File: config.mk
export PLATFORM = asap7
export DESIGN_NAME = ifu_pc_fetch_flat
export DESIGN_NICKNAME = d
export VERILOG_FILES = /design/src/rtl/ifu_pc_fetch_if.sv /design/src/rtl/ifu_pc_fetch.sv /design/src/flat_wrapper.sv
export SDC_FILE = /design/constraint.sdc
export NUM_CORES = 1
export LEC_CHECK = 0
export ABC_CLOCK_PERIOD_IN_PS = 310
export BUFFER_PORTS_ARGS = -buffer_cell BUFx4_ASAP7_75t_R
export CELL_PAD_IN_SITES_DETAIL_PLACEMENT = 1
export CELL_PAD_IN_SITES_GLOBAL_PLACEMENT = 2
export CORE_UTILIZATION = 36
export CORNER = TC
export DETAILED_ROUTE_END_ITERATION = 12
export PLACE_DENSITY_LB_ADDON = 0.1
export SLEW_MARGIN = 40
export SYNTH_ARGS = -nofsm -noshare
export SYNTH_HDL_FRONTEND = slang
export SYNTH_SLANG_ARGS = --single-unit
File: constraint.sdc
# times in ps, capacitances in fF
create_clock -name clk -period 310 [get_ports clk]
set_clock_uncertainty 10 [all_clocks]
set_input_delay 62 -clock clk [delete_from_list [all_inputs] [get_ports clk]]
set_output_delay 62 -clock clk [all_outputs]
set_load 2 [all_outputs]
File: src/rtl/ifu_pc_fetch_if.sv
// ---------------------------------------------------------------------------
// ifu_pc_fetch_if
//
// Groups the signals of the IFU PC/fetch stage that do not carry clock or
// reset. The fetch stage connects through the "master" modport. The
// environment around it connects through the "slave" modport: the
// incrementer, the redirect source, instruction memory and decode.
//
// Signals (direction as seen from the fetch stage):
//   pc_cur         out 16  current fetch PC, fed to the incrementer
//   pc_inc         in  16  pc_cur + 1 from the combinational incrementer
//   redirect_valid in   1  branch/jump redirect this cycle
//   redirect_pc    in  16  redirect target
//   imem_req       out  1  fetch request valid
//   imem_addr      out 16  fetch address (always equals pc_cur)
//   imem_gnt       in   1  memory accepts the request this cycle
//   imem_rvalid    in   1  read data valid
//   imem_rdata     in  16  instruction word
//   inst_valid     out  1  queue head valid
//   inst_pc        out 16  PC of the queue head
//   inst_data      out 16  instruction at the queue head
//   inst_ready     in   1  decode consumes the head this cycle
// ---------------------------------------------------------------------------
interface ifu_pc_fetch_if;

  // Incrementer loop
  logic [15:0] pc_cur;
  logic [15:0] pc_inc;

  // Redirect from branch/jump resolution
  logic        redirect_valid;
  logic [15:0] redirect_pc;

  // Instruction memory request/response
  logic        imem_req;
  logic [15:0] imem_addr;
  logic        imem_gnt;
  logic        imem_rvalid;
  logic [15:0] imem_rdata;

  // Decode side of the instruction queue
  logic        inst_valid;
  logic [15:0] inst_pc;
  logic [15:0] inst_data;
  logic        inst_ready;

  modport master (
    output pc_cur,
    input  pc_inc,
    input  redirect_valid,
    input  redirect_pc,
    output imem_req,
    output imem_addr,
    input  imem_gnt,
    input  imem_rvalid,
    input  imem_rdata,
    output inst_valid,
    output inst_pc,
    output inst_data,
    input  inst_ready
  );

  modport slave (
    input  pc_cur,
    output pc_inc,
    output redirect_valid,
    output redirect_pc,
    input  imem_req,
    input  imem_addr,
    output imem_gnt,
    output imem_rvalid,
    output imem_rdata,
    input  inst_valid,
    input  inst_pc,
    input  inst_data,
    output inst_ready
  );

endinterface : ifu_pc_fetch_if

File: src/rtl/ifu_pc_fetch.sv
// ---------------------------------------------------------------------------
// ifu_pc_fetch
//
// Program-counter and fetch-control stage of the instruction fetch unit.
//   - Holds the fetch PC. It drives the PC to an external combinational
//     incrementer and takes back pc_inc in the same cycle.
//   - Sends requests to instruction memory one at a time. At most one
//     request is outstanding.
//   - Places returned instructions, tagged with their PC, in a 2-entry
//     queue for decode.
//   - A redirect loads the new PC and flushes the queue. If a response is
//     still in flight, the redirect marks it for dropping.
//
// Parameters:
//   RESET_PC   PC value loaded on reset
//   BUF_DEPTH  instruction queue depth (only 2 is supported)
//
// Ports:
//   clk   system clock, rising edge
//   rst   asynchronous, active-high reset
//   bus   ifu_pc_fetch_if.master (incrementer, redirect, imem, decode)
// ---------------------------------------------------------------------------
module ifu_pc_fetch #(
  parameter logic [15:0] RESET_PC  = 16'h0000,
  parameter int          BUF_DEPTH = 2
) (
  input  logic           clk,
  input  logic           rst,
  ifu_pc_fetch_if.master bus
);

  localparam logic [1:0] DEPTH = 2'(BUF_DEPTH);

  typedef enum logic [1:0] {
    S_IDLE = 2'd0,   // no request; waiting for queue credit
    S_REQ  = 2'd1,   // imem_req high until granted
    S_WAIT = 2'd2    // one request outstanding, waiting for rvalid
  } state_t;

  // -------------------------------------------------------------------------
  // State
  // -------------------------------------------------------------------------
  state_t      state_q, state_d;
  logic [15:0] pc_q, pc_d;            // architectural fetch PC
  logic [15:0] pend_pc_q, pend_pc_d;  // PC of the outstanding request
  logic        drop_q, drop_d;        // discard the next response

  // Queue storage plus its pointers and occupancy
  logic [15:0] q_pc   [BUF_DEPTH];
  logic [15:0] q_data [BUF_DEPTH];
  logic        rd_ptr_q, wr_ptr_q;
  logic [1:0]  count_q, count_d;

  logic        flush;
  logic        push;
  logic        pop;
  logic        has_room;

  // -------------------------------------------------------------------------
  // Queue control
  // -------------------------------------------------------------------------
  // A redirect overrides everything on the queue side. Any response that
  // arrives in the redirect cycle is thrown away, and so is any pop in that
  // cycle.
  assign flush = bus.redirect_valid;
  assign push  = (state_q == S_WAIT) && bus.imem_rvalid && !drop_q && !flush;
  assign pop   = (count_q != 2'd0) && bus.inst_ready && !flush;

  // NOTE: every variable written in this block gets a default first. A
  // path that skips an assignment would otherwise infer a latch.
  always_comb begin
    count_d = count_q;
    if (flush) begin
      count_d = 2'd0;
    end else begin
      unique case ({push, pop})
        2'b10:   count_d = count_q + 2'd1;
        2'b01:   count_d = count_q - 2'd1;
        default: count_d = count_q;
      endcase
    end
  end

  // Credit is checked only at points where nothing will be outstanding
  // after this edge (IDLE, or WAIT while the response completes). Credit is
  // therefore just free space after this cycle's push/pop/flush. Using the
  // post-update occupancy lets a pop in IDLE start the next request at once.
  assign has_room = (count_d < DEPTH);

  // -------------------------------------------------------------------------
  // Fetch FSM: next state, PC and drop flag
  // -------------------------------------------------------------------------
  always_comb begin
    state_d   = state_q;
    pc_d      = pc_q;
    pend_pc_d = pend_pc_q;
    drop_d    = drop_q;

    unique case (state_q)
      S_IDLE: begin
        // A flush empties the queue, so a redirect here always goes to REQ.
        if (has_room) state_d = S_REQ;
      end

      S_REQ: begin
        if (bus.imem_gnt) begin
          state_d   = S_WAIT;
          pend_pc_d = pc_q;
          pc_d      = bus.pc_inc;
          // Granted in the same cycle as a redirect: the response belongs
          // to the old path.
          if (flush) drop_d = 1'b1;
        end
        // Redirect without a grant: stay in REQ. The request re-issues at
        // redirect_pc.
      end

      S_WAIT: begin
        if (bus.imem_rvalid) begin
          // This response (delivered or dropped) ends the outstanding
          // request.
          drop_d  = 1'b0;
          state_d = has_room ? S_REQ : S_IDLE;
        end else if (flush) begin
          drop_d = 1'b1;
        end
      end

      default: state_d = S_IDLE;
    endcase

    // The redirect target wins over any incremented PC.
    if (flush) pc_d = bus.redirect_pc;
  end

  // -------------------------------------------------------------------------
  // Control registers
  // -------------------------------------------------------------------------
  // NOTE: sequential state is written only with non-blocking assignments.
  // Every flop then samples the pre-edge values of the others.
  always_ff @(posedge clk or posedge rst) begin
    if (rst) begin
      state_q   <= S_IDLE;
      pc_q      <= RESET_PC;
      pend_pc_q <= 16'h0000;
      drop_q    <= 1'b0;
      count_q   <= 2'd0;
      rd_ptr_q  <= 1'b0;
      wr_ptr_q  <= 1'b0;
    end else begin
      state_q   <= state_d;
      pc_q      <= pc_d;
      pend_pc_q <= pend_pc_d;
      drop_q    <= drop_d;
      count_q   <= count_d;
      if (flush) begin
        rd_ptr_q <= 1'b0;
        wr_ptr_q <= 1'b0;
      end else begin
        if (push) wr_ptr_q <= ~wr_ptr_q;
        if (pop)  rd_ptr_q <= ~rd_ptr_q;
      end
    end
  end

  // -------------------------------------------------------------------------
  // Queue storage
  // -------------------------------------------------------------------------
  // NOTE: the entries are deliberately not reset. The head outputs are
  // forced to zero while the queue is empty, so stale contents are never
  // visible.
  always_ff @(posedge clk) begin
    if (push) begin
      q_pc[wr_ptr_q]   <= pend_pc_q;
      q_data[wr_ptr_q] <= bus.imem_rdata;
    end
  end

  // -------------------------------------------------------------------------
  // Outputs
  // -------------------------------------------------------------------------
  assign bus.pc_cur     = pc_q;
  assign bus.imem_addr  = pc_q;
  assign bus.imem_req   = (state_q == S_REQ);
  assign bus.inst_valid = (count_q != 2'd0);
  assign bus.inst_pc    = (count_q != 2'd0) ? q_pc[rd_ptr_q]   : 16'h0000;
  assign bus.inst_data  = (count_q != 2'd0) ? q_data[rd_ptr_q] : 16'h0000;

endmodule : ifu_pc_fetch
File: src/flat_wrapper.sv
// flat-port wrapper written by rule: the top's interface ports become plain ports
module ifu_pc_fetch_flat 
#(
  parameter logic [15:0] RESET_PC  = 16'h0000,
  parameter int          BUF_DEPTH = 2
)
  (clk, rst, bus_pc_cur, bus_pc_inc, bus_redirect_valid, bus_redirect_pc, bus_imem_req, bus_imem_addr, bus_imem_gnt, bus_imem_rvalid, bus_imem_rdata, bus_inst_valid, bus_inst_pc, bus_inst_data, bus_inst_ready);
  ifu_pc_fetch_if bus_i ();
  input  logic clk;
  input  logic rst;
  output wire logic [$bits(bus_i.pc_cur)-1:0] bus_pc_cur;
  input wire logic [$bits(bus_i.pc_inc)-1:0] bus_pc_inc;
  input wire logic [$bits(bus_i.redirect_valid)-1:0] bus_redirect_valid;
  input wire logic [$bits(bus_i.redirect_pc)-1:0] bus_redirect_pc;
  output wire logic [$bits(bus_i.imem_req)-1:0] bus_imem_req;
  output wire logic [$bits(bus_i.imem_addr)-1:0] bus_imem_addr;
  input wire logic [$bits(bus_i.imem_gnt)-1:0] bus_imem_gnt;
  input wire logic [$bits(bus_i.imem_rvalid)-1:0] bus_imem_rvalid;
  input wire logic [$bits(bus_i.imem_rdata)-1:0] bus_imem_rdata;
  output wire logic [$bits(bus_i.inst_valid)-1:0] bus_inst_valid;
  output wire logic [$bits(bus_i.inst_pc)-1:0] bus_inst_pc;
  output wire logic [$bits(bus_i.inst_data)-1:0] bus_inst_data;
  input wire logic [$bits(bus_i.inst_ready)-1:0] bus_inst_ready;
  assign bus_pc_cur = bus_i.pc_cur;
  assign bus_i.pc_inc = bus_pc_inc;
  assign bus_i.redirect_valid = bus_redirect_valid;
  assign bus_i.redirect_pc = bus_redirect_pc;
  assign bus_imem_req = bus_i.imem_req;
  assign bus_imem_addr = bus_i.imem_addr;
  assign bus_i.imem_gnt = bus_imem_gnt;
  assign bus_i.imem_rvalid = bus_imem_rvalid;
  assign bus_i.imem_rdata = bus_imem_rdata;
  assign bus_inst_valid = bus_i.inst_valid;
  assign bus_inst_pc = bus_i.inst_pc;
  assign bus_inst_data = bus_i.inst_data;
  assign bus_i.inst_ready = bus_inst_ready;
  ifu_pc_fetch #(.RESET_PC(RESET_PC), .BUF_DEPTH(BUF_DEPTH)) u_core (.clk(clk), .rst(rst), .bus(bus_i));
endmodule
Yosys cells after proc, flatten, opt, wreduce, memory -nomap -nowiden
Memories as Yosys holds them, arrays and structs flattened.
Index checks and enable logic that the tools add are counted.
Storage, ports and cells
  input bits: 54
  memories: 2
  flip-flop bits (word level): 39
  memory bits (writable): 64
Memory list
  u_core.q_data: words 2, width 16, read ports 1, clocked after Yosys merged registers in 0, wr ports 1, line ifu_pc_fetch.sv:50  | logic [15:0] q_data [BUF_DEPTH];
  u_core.q_pc: words 2, width 16, read ports 1, clocked after Yosys merged registers in 0, wr ports 1, line ifu_pc_fetch.sv:49  | logic [15:0] q_pc [BUF_DEPTH];
Cells by class
  equality and inequality tests: 7
  bitwise logic cells: 2
  reduce and logical (&&, ||, !) cells: 18
  muxes and demuxes: 22
  magnitude comparators: 1
  add/subtract/negate cells: 2
Operators with widths (count)
  two-way mux 16 bit: 5
  nonzero test 2 bit: 6
  two-way mux 1 bit: 10
  two-way mux 2 bit: 4
  case mux 2 bit (3 select lines): 1
  AND reduction 2 bit: 3
  logical AND 1 bit: 5
  == test 2 x 1 -> 1 bit, second input constant: 2
  == test 2 bit, second input constant: 2
  != test 2 x 1 -> 1 bit, second input constant: 2
  case mux 2 bit (2 select lines): 1
  AND reduction 3 bit: 1
  adder 2 x 1 -> 2 bit, second input constant: 1
  logical NOT 1 bit: 2
  logical NOT 2 bit: 1
  less-than comparator 2 bit, second input constant: 1
  != test 2 bit, second input constant: 1
  inverter 1 bit: 2
  case mux 1 bit (2 select lines): 1
  subtractor 2 x 1 -> 2 bit, second input constant: 1

Logic depth before layout (Yosys ltp)
Gate-level depths: netlist (run 1).
  depth in word-level cells: 11
  mapped depth: 6
  depth with buffers taken out: 5

Worst setup path before layout (run 1)
OpenSTA, ideal clock, no wires.
  path kind: reg2reg
  start: reg u_core.state_q[0]
  end: reg u_core.pc_q[10] (netlist: u_core.bus.imem_addr[10])
  arrival time: 241.4 ps
  buffers on the path: 1
  slack: 39.8 ps
  required time: 281.2 ps
  setup time: 18.8 ps
  clock period less this slack: 270.2 ps
  stages on the path, launching flop included: 7
  path through: DFFASRHQNx1 INVx1 AND3x1 BUFx4f AND2x2 OR3x1 OA21x2
On the way
  cells in the longest elaborated chain, start to end: 3
RTL lines
  from (decl): line ifu_pc_fetch.sv:43  | state_t state_q, state_d;
  from (signal assigned): line ifu_pc_fetch.sv:151  | state_q <= state_d;
  == test 2 x 1 -> 1 bit: line ifu_pc_fetch.sv:99  | unique case (state_q)
  nonzero test 2 bit (no source line)
  AND reduction 2 bit (no source line)
  to (signal assigned): line ifu_pc_fetch.sv:152  | pc_q <= pc_d;
  to (decl): line ifu_pc_fetch.sv:44  | logic [15:0] pc_q, pc_d;
No other way between the ends.
A chain may end at the register's enable or synchronous reset.

Worst setup path in the final report (run 1)
  start: reg u_core.rd_ptr_q
  end: out bus_inst_data[13]
On the way
  cells in the longest elaborated chain, start to end: 2
RTL lines
  from (decl): line ifu_pc_fetch.sv:51  | logic rd_ptr_q, wr_ptr_q;
  from (signal assigned): line ifu_pc_fetch.sv:161  | if (pop) rd_ptr_q <= ~rd_ptr_q;
  memory (2 x 16 bit)
  two-way mux 16 bit: line ifu_pc_fetch.sv:187  | assign bus.inst_data = (count_q != 2'd0) ? q_data[rd_ptr_q] : 16'h0000;
  to (decl): line flat_wrapper.sv:22  | output wire logic [$bits(bus_i.inst_data)-1:0] bus_inst_data;
No other way between the ends.

==> results.py, run 1 <==
metrics = {
    "sta": {
        "rsz0062_at_grt": "yes",
        "slew_violations": 0,
        "post-route-period-util_pct": 104,
        "fin_ws_ps": -13.6,
        "finalCriticalPeriod_ps": 324,
        "final-setup-viol-count": 32,
        "tightest_slew_ps": 131,
        "hold_violations": 0,
        "max_freq_mhz": 3090,
        "whs_ps": 10.5,
        "maxSlewHeadroom_pct": 59.2,
    },
    "synthesis": {
        "netlist.area_leader.share_pct": 26.0,
        "synth_cell_types": 31,
        "netlist_top_cells_area": "DFFHQNx1 (26%), DFFASRHQNx1 (21%), NAND2x1 (8.4%)",
        "ys_seq_elements": 103,
        "syn_area_per_cell_um2": 0.134,
        "ys_async_sr_fraction_pct": 37.9,
        "yosysMostFrequentCell": "NAND2x1",
        "netlist_area_um2": 71.8,
        "synthFlopType": "DFFHQNx1",
        "seq_area_frac_synth_pct": 46.6,
        "synth_warnings": 1,
        "yosysTopAreaCell": "DFFHQNx1",
        "synthCells": 536,
        "synth_top_cells_by_count": "NAND2x1 (69), DFFHQNx1 (64), INVx1 (56), OA21x2 (51), DFFASRHQNx1 (39)",
    },
    "place": {
        "dp_hpwl_um": 1080,
        "pre_cts_ws_ps": 9.97,
        "placedCellCount": 762,
        "routabilityCongestion": 0.547,
        "port_buffers": 119,
    },
    "clock_tree": {
        "numCtsBuffers": 9,
        "cts_tree": "built",
        "max-clock-path-buffers": 2,
        "cts-root-buf": "BUFx4",
        "clk_pin_slew_ps": 31,
        "h-tree-depth": 3,
        "cts.sinks": 103,
        "clock_latency_ps": 66,
    },
    "detailed_routing": {
        "wirelength_um": 1570,
        "drt_iter0_drc": 158,
        "vias_per_cell": 6.42,
        "drc": 0,
        "first_pass_iters": 3,
        "wl_per_cell_um": 2.01,
        "ant_nets": 0,
        "vias": 5027,
    },
    "critical_path": {
        "rrSetupSlack_ps": 20,
        "reg2reg_depth": 5,
        "reg2reg_to": "u_core.wr_ptr_q",
        "cp.arrival_ps": 252,
        "start_kind": "flop",
        "path_max_fanout": 25,
        "cp-endpoint": "bus_inst_data[13]",
        "worst_path_max_delay_cell": "DFFASRHQNx1",
        "worst_path_most_repeated_cell": "BUFx6f",
        "worstPathRequired_ps": 238,
        "crit_path_end_kind": "output port",
        "cp-startpoint": "u_core.rd_ptr_q",
        "criticalPathCategory": "reg -> out",
        "worstPathCellList": "BUFx6f, BUFx6f, OA211x2, BUFx4",
        "r2r-start": "u_core.state_q[0]",
        "slowest_delay_ps": 64,
    },
    "die": {
        "fp.dieH_um": 16.1,
        "start_util_pct": 36.3,
        "die_area_um2": 260,
        "die_x_um": 16.1,
        "coreArea_um2": 198,
        "row_count": 52,
        "io_pins": 120,
    },
    "power_and_ir_drop": {
        "pwr-share-seq_pct": 49.0,
        "power.share.clock_pct": 19.7,
        "power.density_mw_per_mm2": 13400,
        "p_int_w": 0.000830,
        "pwr-share-comb_pct": 31.3,
        "switching_share_pct": 31.2,
        "leakage_nw": 90.0,
        "ir_worst_vdd_mv": 3.13,
        "p_sw_w": 0.000376,
    },
    "outcome": {
        "violations": "negative setup slack",
        "status": "finished, violations left",
    },
    "layout": {
        "diodes": 0,
        "utilization_pct": 45.6,
        "nFillCells": 1273,
        "finalNonFillerCells": 783,
        "fin_nets": 728,
        "drive_above_1_share_pct": 39.5,
        "syn2layout_area_growth_pct": 25.6,
    },
    "global_routing": {
        "grt_pass1_wl_um": 2530,
        "track_usage_pct": 7.50,
        "grt_overflow": 0,
        "grt_pass1_vias": 5011,
        "grt_max_degree": 40,
    },
    "run": {
        "drv_cap": 0,
    },
    "min_path": {
        "hp-class": "in -> reg",
    },
}
-- state kept, by name (all words and copies together) (netlist names) --
| name | flops |
|---|---|
| u_core.count_q | 2 |
| u_core.bus.imem_addr | 16 |
| u_core.drop_q | 1 |
| u_core.pend_pc_q | 16 |
| u_core.q_pc | 32 |
| u_core.state_q | 2 |
| u_core.rd_ptr_q | 1 |
| u_core.wr_ptr_q | 1 |
| u_core.q_data | 32 |
-- worst max-delay path, delay by kind of cell (launching register included) --
family,cells,cell delay [ps]
buffers and inverters,3,84
DFF,1,64
AOI/OAI and AO/OA,1,36
-- metal layers --
layer	wire, um	track usage [%]
M7	0	0
M6	0	0
M5	61	2.70
M4	115	2.76
M3	696	13.8
M2	696	17.6
-- final cells by class --
type | count | area (um^2) | area share (%)
clock buffer | 14 | 1.74 | 1.92
clock inverter | 2 | 0.146 | 0.162
inverter | 57 | 2.54 | 2.81
multi-input combinational | 324 | 31.4 | 34.8
sequential | 103 | 33.4 | 37.1
tap | 104 | 3.03 | 3.36
tie | 39 | 1.71 | 1.89
timing repair buffer | 140 | 16.2 | 18.0
-- power by group through the flow --
| stage | registers, W | clock network, W | logic (W) |
|---|---|---|---|
| floorplan | 0.000599 | 0 | 0.000285 |
| global placement | 0.000606 | 0 | 0.000373 |
| detailed placement | 0.000607 | 0 | 0.000377 |
| CTS | 0.000591 | 0.000241 | 0.000380 |
| global route | 0.000597 | 0.000251 | 0.000399 |
| finish | 0.000591 | 0.000237 | 0.000378 |
-- cells in the final DEF, fill, tap and decap left out, drive strengths merged --
master / instances
OR2: 1
BUF: 154
AND3: 34
INV: 59
NOR2: 34
OA211: 32
AOI22: 1
AND5: 1
AOI21: 18
TIEHI: 39
AO221: 1
OAI21: 1
AND2: 20
DFFASRHQN: 39
AO21: 36
OR3: 17
AO32: 1
NAND2: 71
XNOR2: 1
OA21: 51
DFFHQN: 64
OR4: 2
AND4: 2
-- how the worst min path moves through the flow --
stage,from,endpoint,slack (ps),cells after the start
5_1_grt,bus_imem_rdata[5],u_core.q_data[0][5],4,2
3_5_place_dp,u_core.q_pc[0][15],u_core.q_pc[0][15],44,1
6_report,bus_imem_rdata[12],u_core.q_data[0][12],10,2
2_1_floorplan,u_core.q_pc[0][0],u_core.q_pc[0][0],42,1
3_3_place_gp,u_core.q_pc[0][5],u_core.q_pc[0][5],44,1
4_1_cts,bus_redirect_pc[14],u_core.bus.imem_addr[14],8,2
-- what timing repair did --
| item | 4_1_cts | 5_1_grt |
|---|---|---|
| setup buffers | 2 | 1 |
| pin swaps | 0 | 0 |
| hold buffers | 0 | 0 |
| setup endpoints to repair | 33 | 32 |
| cloned | 2 | 0 |
| gates resized for setup | 37 | 35 |
-- logic make-up (layout without fill, tap and decap cells) --
family | count (synthesis) | in the layout | share of synthesized area [%]
and+or+nand+nor | 182 | 182 | 22.9
other | 1 | 39 | 0.0609
DFF | 103 | 103 | 46.6
xor gates and xnor gates | 1 | 1 | 0.244
AOI/OAI and AO/OA | 141 | 141 | 20.5
buffers and inverters | 108 | 213 | 9.72
-- metrics by stage --
stage	total power, W	TNS [ps]	cell area (um^2)
floorplan	0.000884	0	73.5
global placement	0.000979	0	85.9
CTS	0.00121	-556	89.1
finish	0.00121	-296	90.2
global route	0.00125	-683	90.2
detailed placement	0.000984	0	85.9
(Power assumes the default switching activity.)
==> run 2, diff against run 1 <==
--- a/config.mk
+++ b/config.mk
@@ -5,11 +5,12 @@
 export SDC_FILE = /design/constraint.sdc
 export NUM_CORES = 1
 export LEC_CHECK = 0
-export ABC_CLOCK_PERIOD_IN_PS = 310
+export ABC_CLOCK_PERIOD_IN_PS = 270
 export BUFFER_PORTS_ARGS = -buffer_cell BUFx4_ASAP7_75t_R
 export CELL_PAD_IN_SITES_DETAIL_PLACEMENT = 1
 export CELL_PAD_IN_SITES_GLOBAL_PLACEMENT = 2
-export CORE_UTILIZATION = 36
+export CORE_ASPECT_RATIO = 0.75
+export CORE_UTILIZATION = 32
 export CORNER = TC
 export DETAILED_ROUTE_END_ITERATION = 12
 export PLACE_DENSITY_LB_ADDON = 0.1
==> constraint.sdc (replaced) <==
# times in ps, capacitances in fF
create_clock -name clk -period 270 [get_ports clk]
set_clock_uncertainty 10 [all_clocks]
set_input_delay 54 -clock clk [delete_from_list [all_inputs] [get_ports clk]]
set_output_delay 54 -clock clk [all_outputs]
set_load 2 [all_outputs]
==> run 2 against run 1 <==
- the run still ends with negative setup slack unresolved
- global-route usage is 0.39 points lower
- hold slack lost 5.6 ps
- die area rose by 11%
- clock power rose by 13%
- via count increased by 5.7%
- flip-flop and latch count stayed put
- first-iteration DRC count down 11%
- cell count up 5.9%
- critical path type unchanged
- critical endpoint is now bus_inst_pc[13]
- largest cell class unchanged
==> results.py, run 2 (synthesis results as in run 1) <==
metrics = {
    "outcome": {
        "status": "finished, violations left",
        "violations": "negative setup slack",
    },
    "global_routing": {
        "grt_max_degree": 49,
        "track_usage_pct": 7.11,
        "grt_pass1_vias": 5316,
        "grt_pass1_wl_um": 2620,
        "grt_overflow": 0,
    },
    "sta": {
        "final-setup-viol-count": 33,
        "finalCriticalPeriod_ps": 333,
        "tightest_slew_ps": 143,
        "post-route-period-util_pct": 123,
        "hold_violations": 0,
        "slew_violations": 0,
        "max_freq_mhz": 3000,
        "rsz0062_at_grt": "yes",
        "finalSetupTns_ps": -1792,
        "maxSlewHeadroom_pct": 55.3,
        "fin_ws_ps": -63.2,
    },
    "layout": {
        "syn2layout_area_growth_pct": 32.1,
        "final_common_cell": "BUFx4",
        "mostFrequentLayoutCells": "BUFx4 (119), DFFHQNx1 (64), NAND2x1 (61), INVx1 (53), OA21x2 (51)",
        "largestRegisters": "u_core.q_data: 32 flops, u_core.q_pc: 32 flops",
        "drive_above_1_share_pct": 45.6,
        "fin_nets": 784,
        "finalNonFillerCells": 829,
        "diodes": 0,
    },
    "die": {
        "io_pins": 120,
        "die_area_um2": 289,
        "coreArea_um2": 219,
        "row_count": 47,
        "die_x_um": 19.3,
        "fp.dieH_um": 15.0,
        "start_util_pct": 32.9,
    },
    "clock_tree": {
        "max-clock-path-buffers": 2,
        "clock_latency_ps": 68,
        "cts-root-buf": "BUFx4",
        "cts_tree": "built",
        "numCtsBuffers": 9,
        "cts.sinks": 103,
        "clk_pin_slew_ps": 29,
        "h-tree-depth": 3,
    },
    "critical_path": {
        "worst_path_max_delay_cell": "DFFASRHQNx1",
        "cp.arrival_ps": 269,
        "start_kind": "flop",
        "path_max_fanout": 48,
        "slowest_delay_ps": 70,
        "crit_path_end_kind": "output port",
        "reg2reg_depth": 6,
        "worstPathCellList": "BUFx12, NAND2x1, OA211x2, BUFx4",
        "reg2reg_to": "u_core.count_q[0]",
        "criticalPathCategory": "reg -> out",
        "worstPathRequired_ps": 206,
        "rrSetupSlack_ps": 4,
        "r2r-start": "u_core.state_q[1]",
    },
    "detailed_routing": {
        "drc": 0,
        "drt_iter0_drc": 140,
        "ant_nets": 0,
        "vias_per_cell": 6.41,
        "vias": 5313,
        "wirelength_um": 1680,
        "wl_per_cell_um": 2.02,
        "first_pass_iters": 4,
    },
    "min_path": {
        "hold_path_depth": 2,
        "hp-class": "in -> reg",
        "worstHoldStart": "bus_imem_rdata[8]",
        "hold_end": "u_core.q_data[0][8]",
    },
    "run": {
        "drv_cap": 0,
    },
    "power_and_ir_drop": {
        "leakage_nw": 95.9,
        "ir_worst_vdd_mv": 3.66,
        "power.density_mw_per_mm2": 15100,
    },
    "place": {
        "dp_hpwl_um": 1170,
        "placedCellCount": 765,
        "routabilityCongestion": 0.519,
        "port_buffers": 119,
    },
}
[run 2: changes by cell type in the layout (fill, tap and decap cells not counted), moves of 2 or more]
cell,delta
NAND2x2,+8
BUFx4,+20
BUFx4f,+2
BUFx3,+10
BUFx6f,-6
INVx2,+3
NAND2x1,-7
INVx1,-3
BUFx2,+30
[run 2: how the worst max path moves through the flow]
stage | startpoint | end
after detailed placement | bus_redirect_valid | u_core.wr_ptr_q
after global placement | bus_redirect_valid | u_core.wr_ptr_q
final | u_core.rd_ptr_q | bus_inst_pc[13]
after global routing | u_core.rd_ptr_q | bus_inst_data[0]
after CTS | u_core.rd_ptr_q | bus_inst_data[1]
after floorplan | u_core.state_q[1] | u_core.count_q[0]
[run 2: layout make-up]
class	count	area (um^2)
multi-input cells	325	32.1
repair buffers	195	20.4
clock buffers	14	1.72
fillers	1393	124
inverters	57	2.58
well taps	94	2.74
tie cells	39	1.71
clock inverters	2	0.146
flip-flops and latches	103	33.4
[run 2: repair_timing]
action,CTS,global route
setup buffers,8,7
endpoints found under the setup margin,35,82
pin swaps,9,6
endpoints found under the hold margin,16,13
gates resized for setup,31,24
gates cloned,2,3
hold buffers,16,13
[run 2: layer usage]
metal | track usage (%) | wire length (um) | vias to the layer above
M4 | 2.22 | 87 | 88
M1 | - | - | 2091
M6 | 0 | 0 | 0
M5 | 2.39 | 69 | 0
M7 | 0 | 0 | -
M2 | 16.5 | 734 | 2916
M3 | 13.7 | 786 | 218
[run 2: metrics by stage]
step	hold slack [ps]	total power [W]	setup slack (ps)	area, um^2	util [%]
3_5_place_dp	44.1	0.00114	-14.0	87.2	39.9
5_1_grt	0.134	0.00148	-73.4	94.9	43.4
4_1_cts	0.00459	0.00141	-61.4	92.0	42.1
3_3_place_gp	43.6	0.00113	-10.7	87.2	39.9
6_report	4.84	0.00143	-63.2	94.9	43.4
2_1_floorplan	42.3	0.00101	5.82	73.5	-
[run 2: where the power goes]
| group | internal (W) | switching, W |
|---|---|---|
| combinational | 0.000280 | 0.000198 |
| sequential | 0.000588 | 0.0000947 |
| clock | 0.000121 | 0.000147 |
| total | 0.000988 | 0.000440 |
[run 2: critical path, delay by kind of cell, from the launching register on]
family | cells | cell delay, ps
compound gates | 1 | 28
flops | 1 | 70
buf+inv | 2 | 69
simple gates | 1 | 23
==> run 3, diff against run 2 <==
--- a/config.mk
+++ b/config.mk
@@ -12,7 +12,9 @@
 export CORE_ASPECT_RATIO = 0.75
 export CORE_UTILIZATION = 32
 export CORNER = TC
+export CTS_CLUSTER_DIAMETER = 20
 export DETAILED_ROUTE_END_ITERATION = 12
+export MAX_ROUTING_LAYER = M5
 export PLACE_DENSITY_LB_ADDON = 0.1
 export SLEW_MARGIN = 40
 export SYNTH_ARGS = -nofsm -noshare
==> run 3 against run 2 <==
- the run still ends with negative setup slack unresolved
- cell count did not move
- clock power is 6% higher
- maximum frequency increased by 2.4%
- critical path type unchanged
==> results.py, run 3 (synthesis results as in run 1) <==
metrics = {
    "run": {
        "drv_cap": 0,
    },
    "layout": {
        "final_common_cell": "BUFx4",
        "syn2layout_area_growth_pct": 34.1,
        "fin_nets": 784,
        "drive_above_1_share_pct": 46.0,
        "mostFrequentLayoutCells": "BUFx4 (103), DFFHQNx1 (64), NAND2x1 (58), INVx1 (53), OA21x2 (51)",
        "diodes": 0,
        "finalNonFillerCells": 829,
        "largestRegisters": "u_core.q_data: 32 flops, u_core.q_pc: 32 flops",
    },
    "outcome": {
        "violations": "negative setup slack",
        "status": "finished, violations left",
    },
    "critical_path": {
        "worstPathCellList": "BUFx6f, BUFx16f, NAND2x1, OA211x2, BUFx6f",
        "worstPathRequired_ps": 206,
        "path_delay_family": "buffers and inverters",
        "criticalPathCategory": "reg -> out",
        "crit_path_end_kind": "output port",
        "worst_path_max_delay_cell": "DFFASRHQNx1",
        "cp_num_buf_inv": 3,
        "cp.arrival_ps": 262,
        "path_max_fanout": 6,
        "worst_path_most_repeated_cell": "BUFx6f",
        "start_kind": "flop",
        "slowest_delay_ps": 68,
    },
    "sta": {
        "finalSetupTns_ps": -1703,
        "slew_violations": 0,
        "post-route-period-util_pct": 121,
        "maxSlewHeadroom_pct": 54.9,
        "tightest_slew_ps": 144,
        "hold_violations": 0,
        "rsz0062_at_grt": "yes",
        "finalCriticalPeriod_ps": 326,
        "fin_ws_ps": -55.6,
        "final-setup-viol-count": 33,
        "max_freq_mhz": 3070,
    },
    "detailed_routing": {
        "ant_nets": 0,
        "drc": 0,
        "vias": 5308,
        "wirelength_um": 1670,
        "vias_per_cell": 6.40,
        "first_pass_iters": 3,
        "drt_iter0_drc": 122,
        "wl_per_cell_um": 2.01,
    },
    "place": {
        "placedCellCount": 765,
        "pre_cts_ws_ps": -14.1,
        "dp_hpwl_um": 1170,
        "routabilityCongestion": 0.545,
        "port_buffers": 119,
    },
    "global_routing": {
        "grt_max_degree": 40,
        "track_usage_pct": 9.35,
        "grt_pass1_vias": 5226,
        "grt_pass1_wl_um": 2630,
        "grt_overflow": 0,
    },
    "clock_tree": {
        "clk_pin_slew_ps": 32,
        "cts.sinks": 103,
        "max-clock-path-buffers": 2,
        "numCtsBuffers": 9,
        "cts_tree": "built",
        "clock_latency_ps": 68,
        "h-tree-depth": 3,
        "cts-root-buf": "BUFx4",
    },
    "die": {
        "io_pins": 120,
        "fp.dieH_um": 15.0,
        "die_area_um2": 289,
        "start_util_pct": 32.9,
        "die_x_um": 19.3,
        "row_count": 47,
        "coreArea_um2": 219,
    },
    "min_path": {
        "hp-class": "in -> async",
    },
    "power_and_ir_drop": {
        "power.density_mw_per_mm2": 15000,
        "leakage_nw": 101,
        "ir_worst_vdd_mv": 4.84,
    },
}
## run 3: cell types whose count changed in the layout (fill, tap and decap cells not counted), sizes merged
cell / before / now
INV: 59 / 60
BUF: 209 / 208
## run 3: worst register-to-register path, stage delays in order, from the launching register on
cell and delay, ps:
DFFASRHQNx1 70, INVx2 19, AND5x2 53, BUFx3 27, XNOR2x1 21, AO21x1 20, AO32x2 28
## run 3: path summary, 6_finish.rpt
| kind | cells after the start | start | slack, ps | endpoint |
|---|---|---|---|---|
| setup / recovery | 5 | u_core.rd_ptr_q | -56 | bus_inst_pc[2] |
| min in group clk | 3 | bus_imem_rvalid | 14 | u_core.drop_q |
| setup reg to reg | 6 | u_core.state_q[1] | 7 | u_core.count_q[0] |
| hold / removal | 3 | rst | 12 | u_core.pend_pc_q[10] |
| hold reg to reg | 1 | u_core.q_pc[0][8] | 43 | u_core.q_pc[0][8] |
| max in group asynchronous | 3 | rst | 191 | u_core.pend_pc_q[3] |
## run 3: where the power goes
group	internal, W	switching [W]
clock	0.000129	0.000154
sequential	0.000588	0.0000957
combinational	0.000280	0.000197
total	0.000996	0.000447
## run 3: layer usage
metal	vias up	track usage [%]	wire length, um
M3	198	13.5	776
M5	0	2.53	76
M4	89	2.22	81
M6	0	-	0
M7	-	-	0
M1	2091	-	-
M2	2930	17.0	733
## run 3: area by class of cell
type / count / area [um^2]
Tie cell: 39 / 1.71
Multi-Input combinational cell: 325 / 32.3
Timing Repair Buffer: 195 / 21.5
Clock inverter: 3 / 0.262
Sequential cell: 103 / 33.4
Tap cell: 94 / 2.74
Clock buffer: 13 / 1.75
Fill cell: 1381 / 122
Inverter: 57 / 2.58
## run 3: timing repair
item,4_1_cts,5_1_grt
pin swaps,26,7
gates cloned,4,1
setup buffers,7,5
gates resized for setup,76,10
hold endpoints to repair,19,14
setup endpoints to repair,35,75
hold buffers,18,14
## run 3: per-stage QoR
stage | cell area (um^2) | hold WS, ps | total power (W) | utilization [%]
6_report | 96.3 | 12.0 | 0.00144 | 44.1
5_1_grt | 96.3 | 9.80 | 0.00150 | 44.1
4_1_cts | 94.2 | 0.0156 | 0.00144 | 43.1
3_5_place_dp | 87.2 | 44.1 | 0.00114 | 39.9
3_3_place_gp | 87.2 | 43.5 | 0.00113 | 39.9
2_1_floorplan | 73.5 | 42.3 | 0.00101 | -
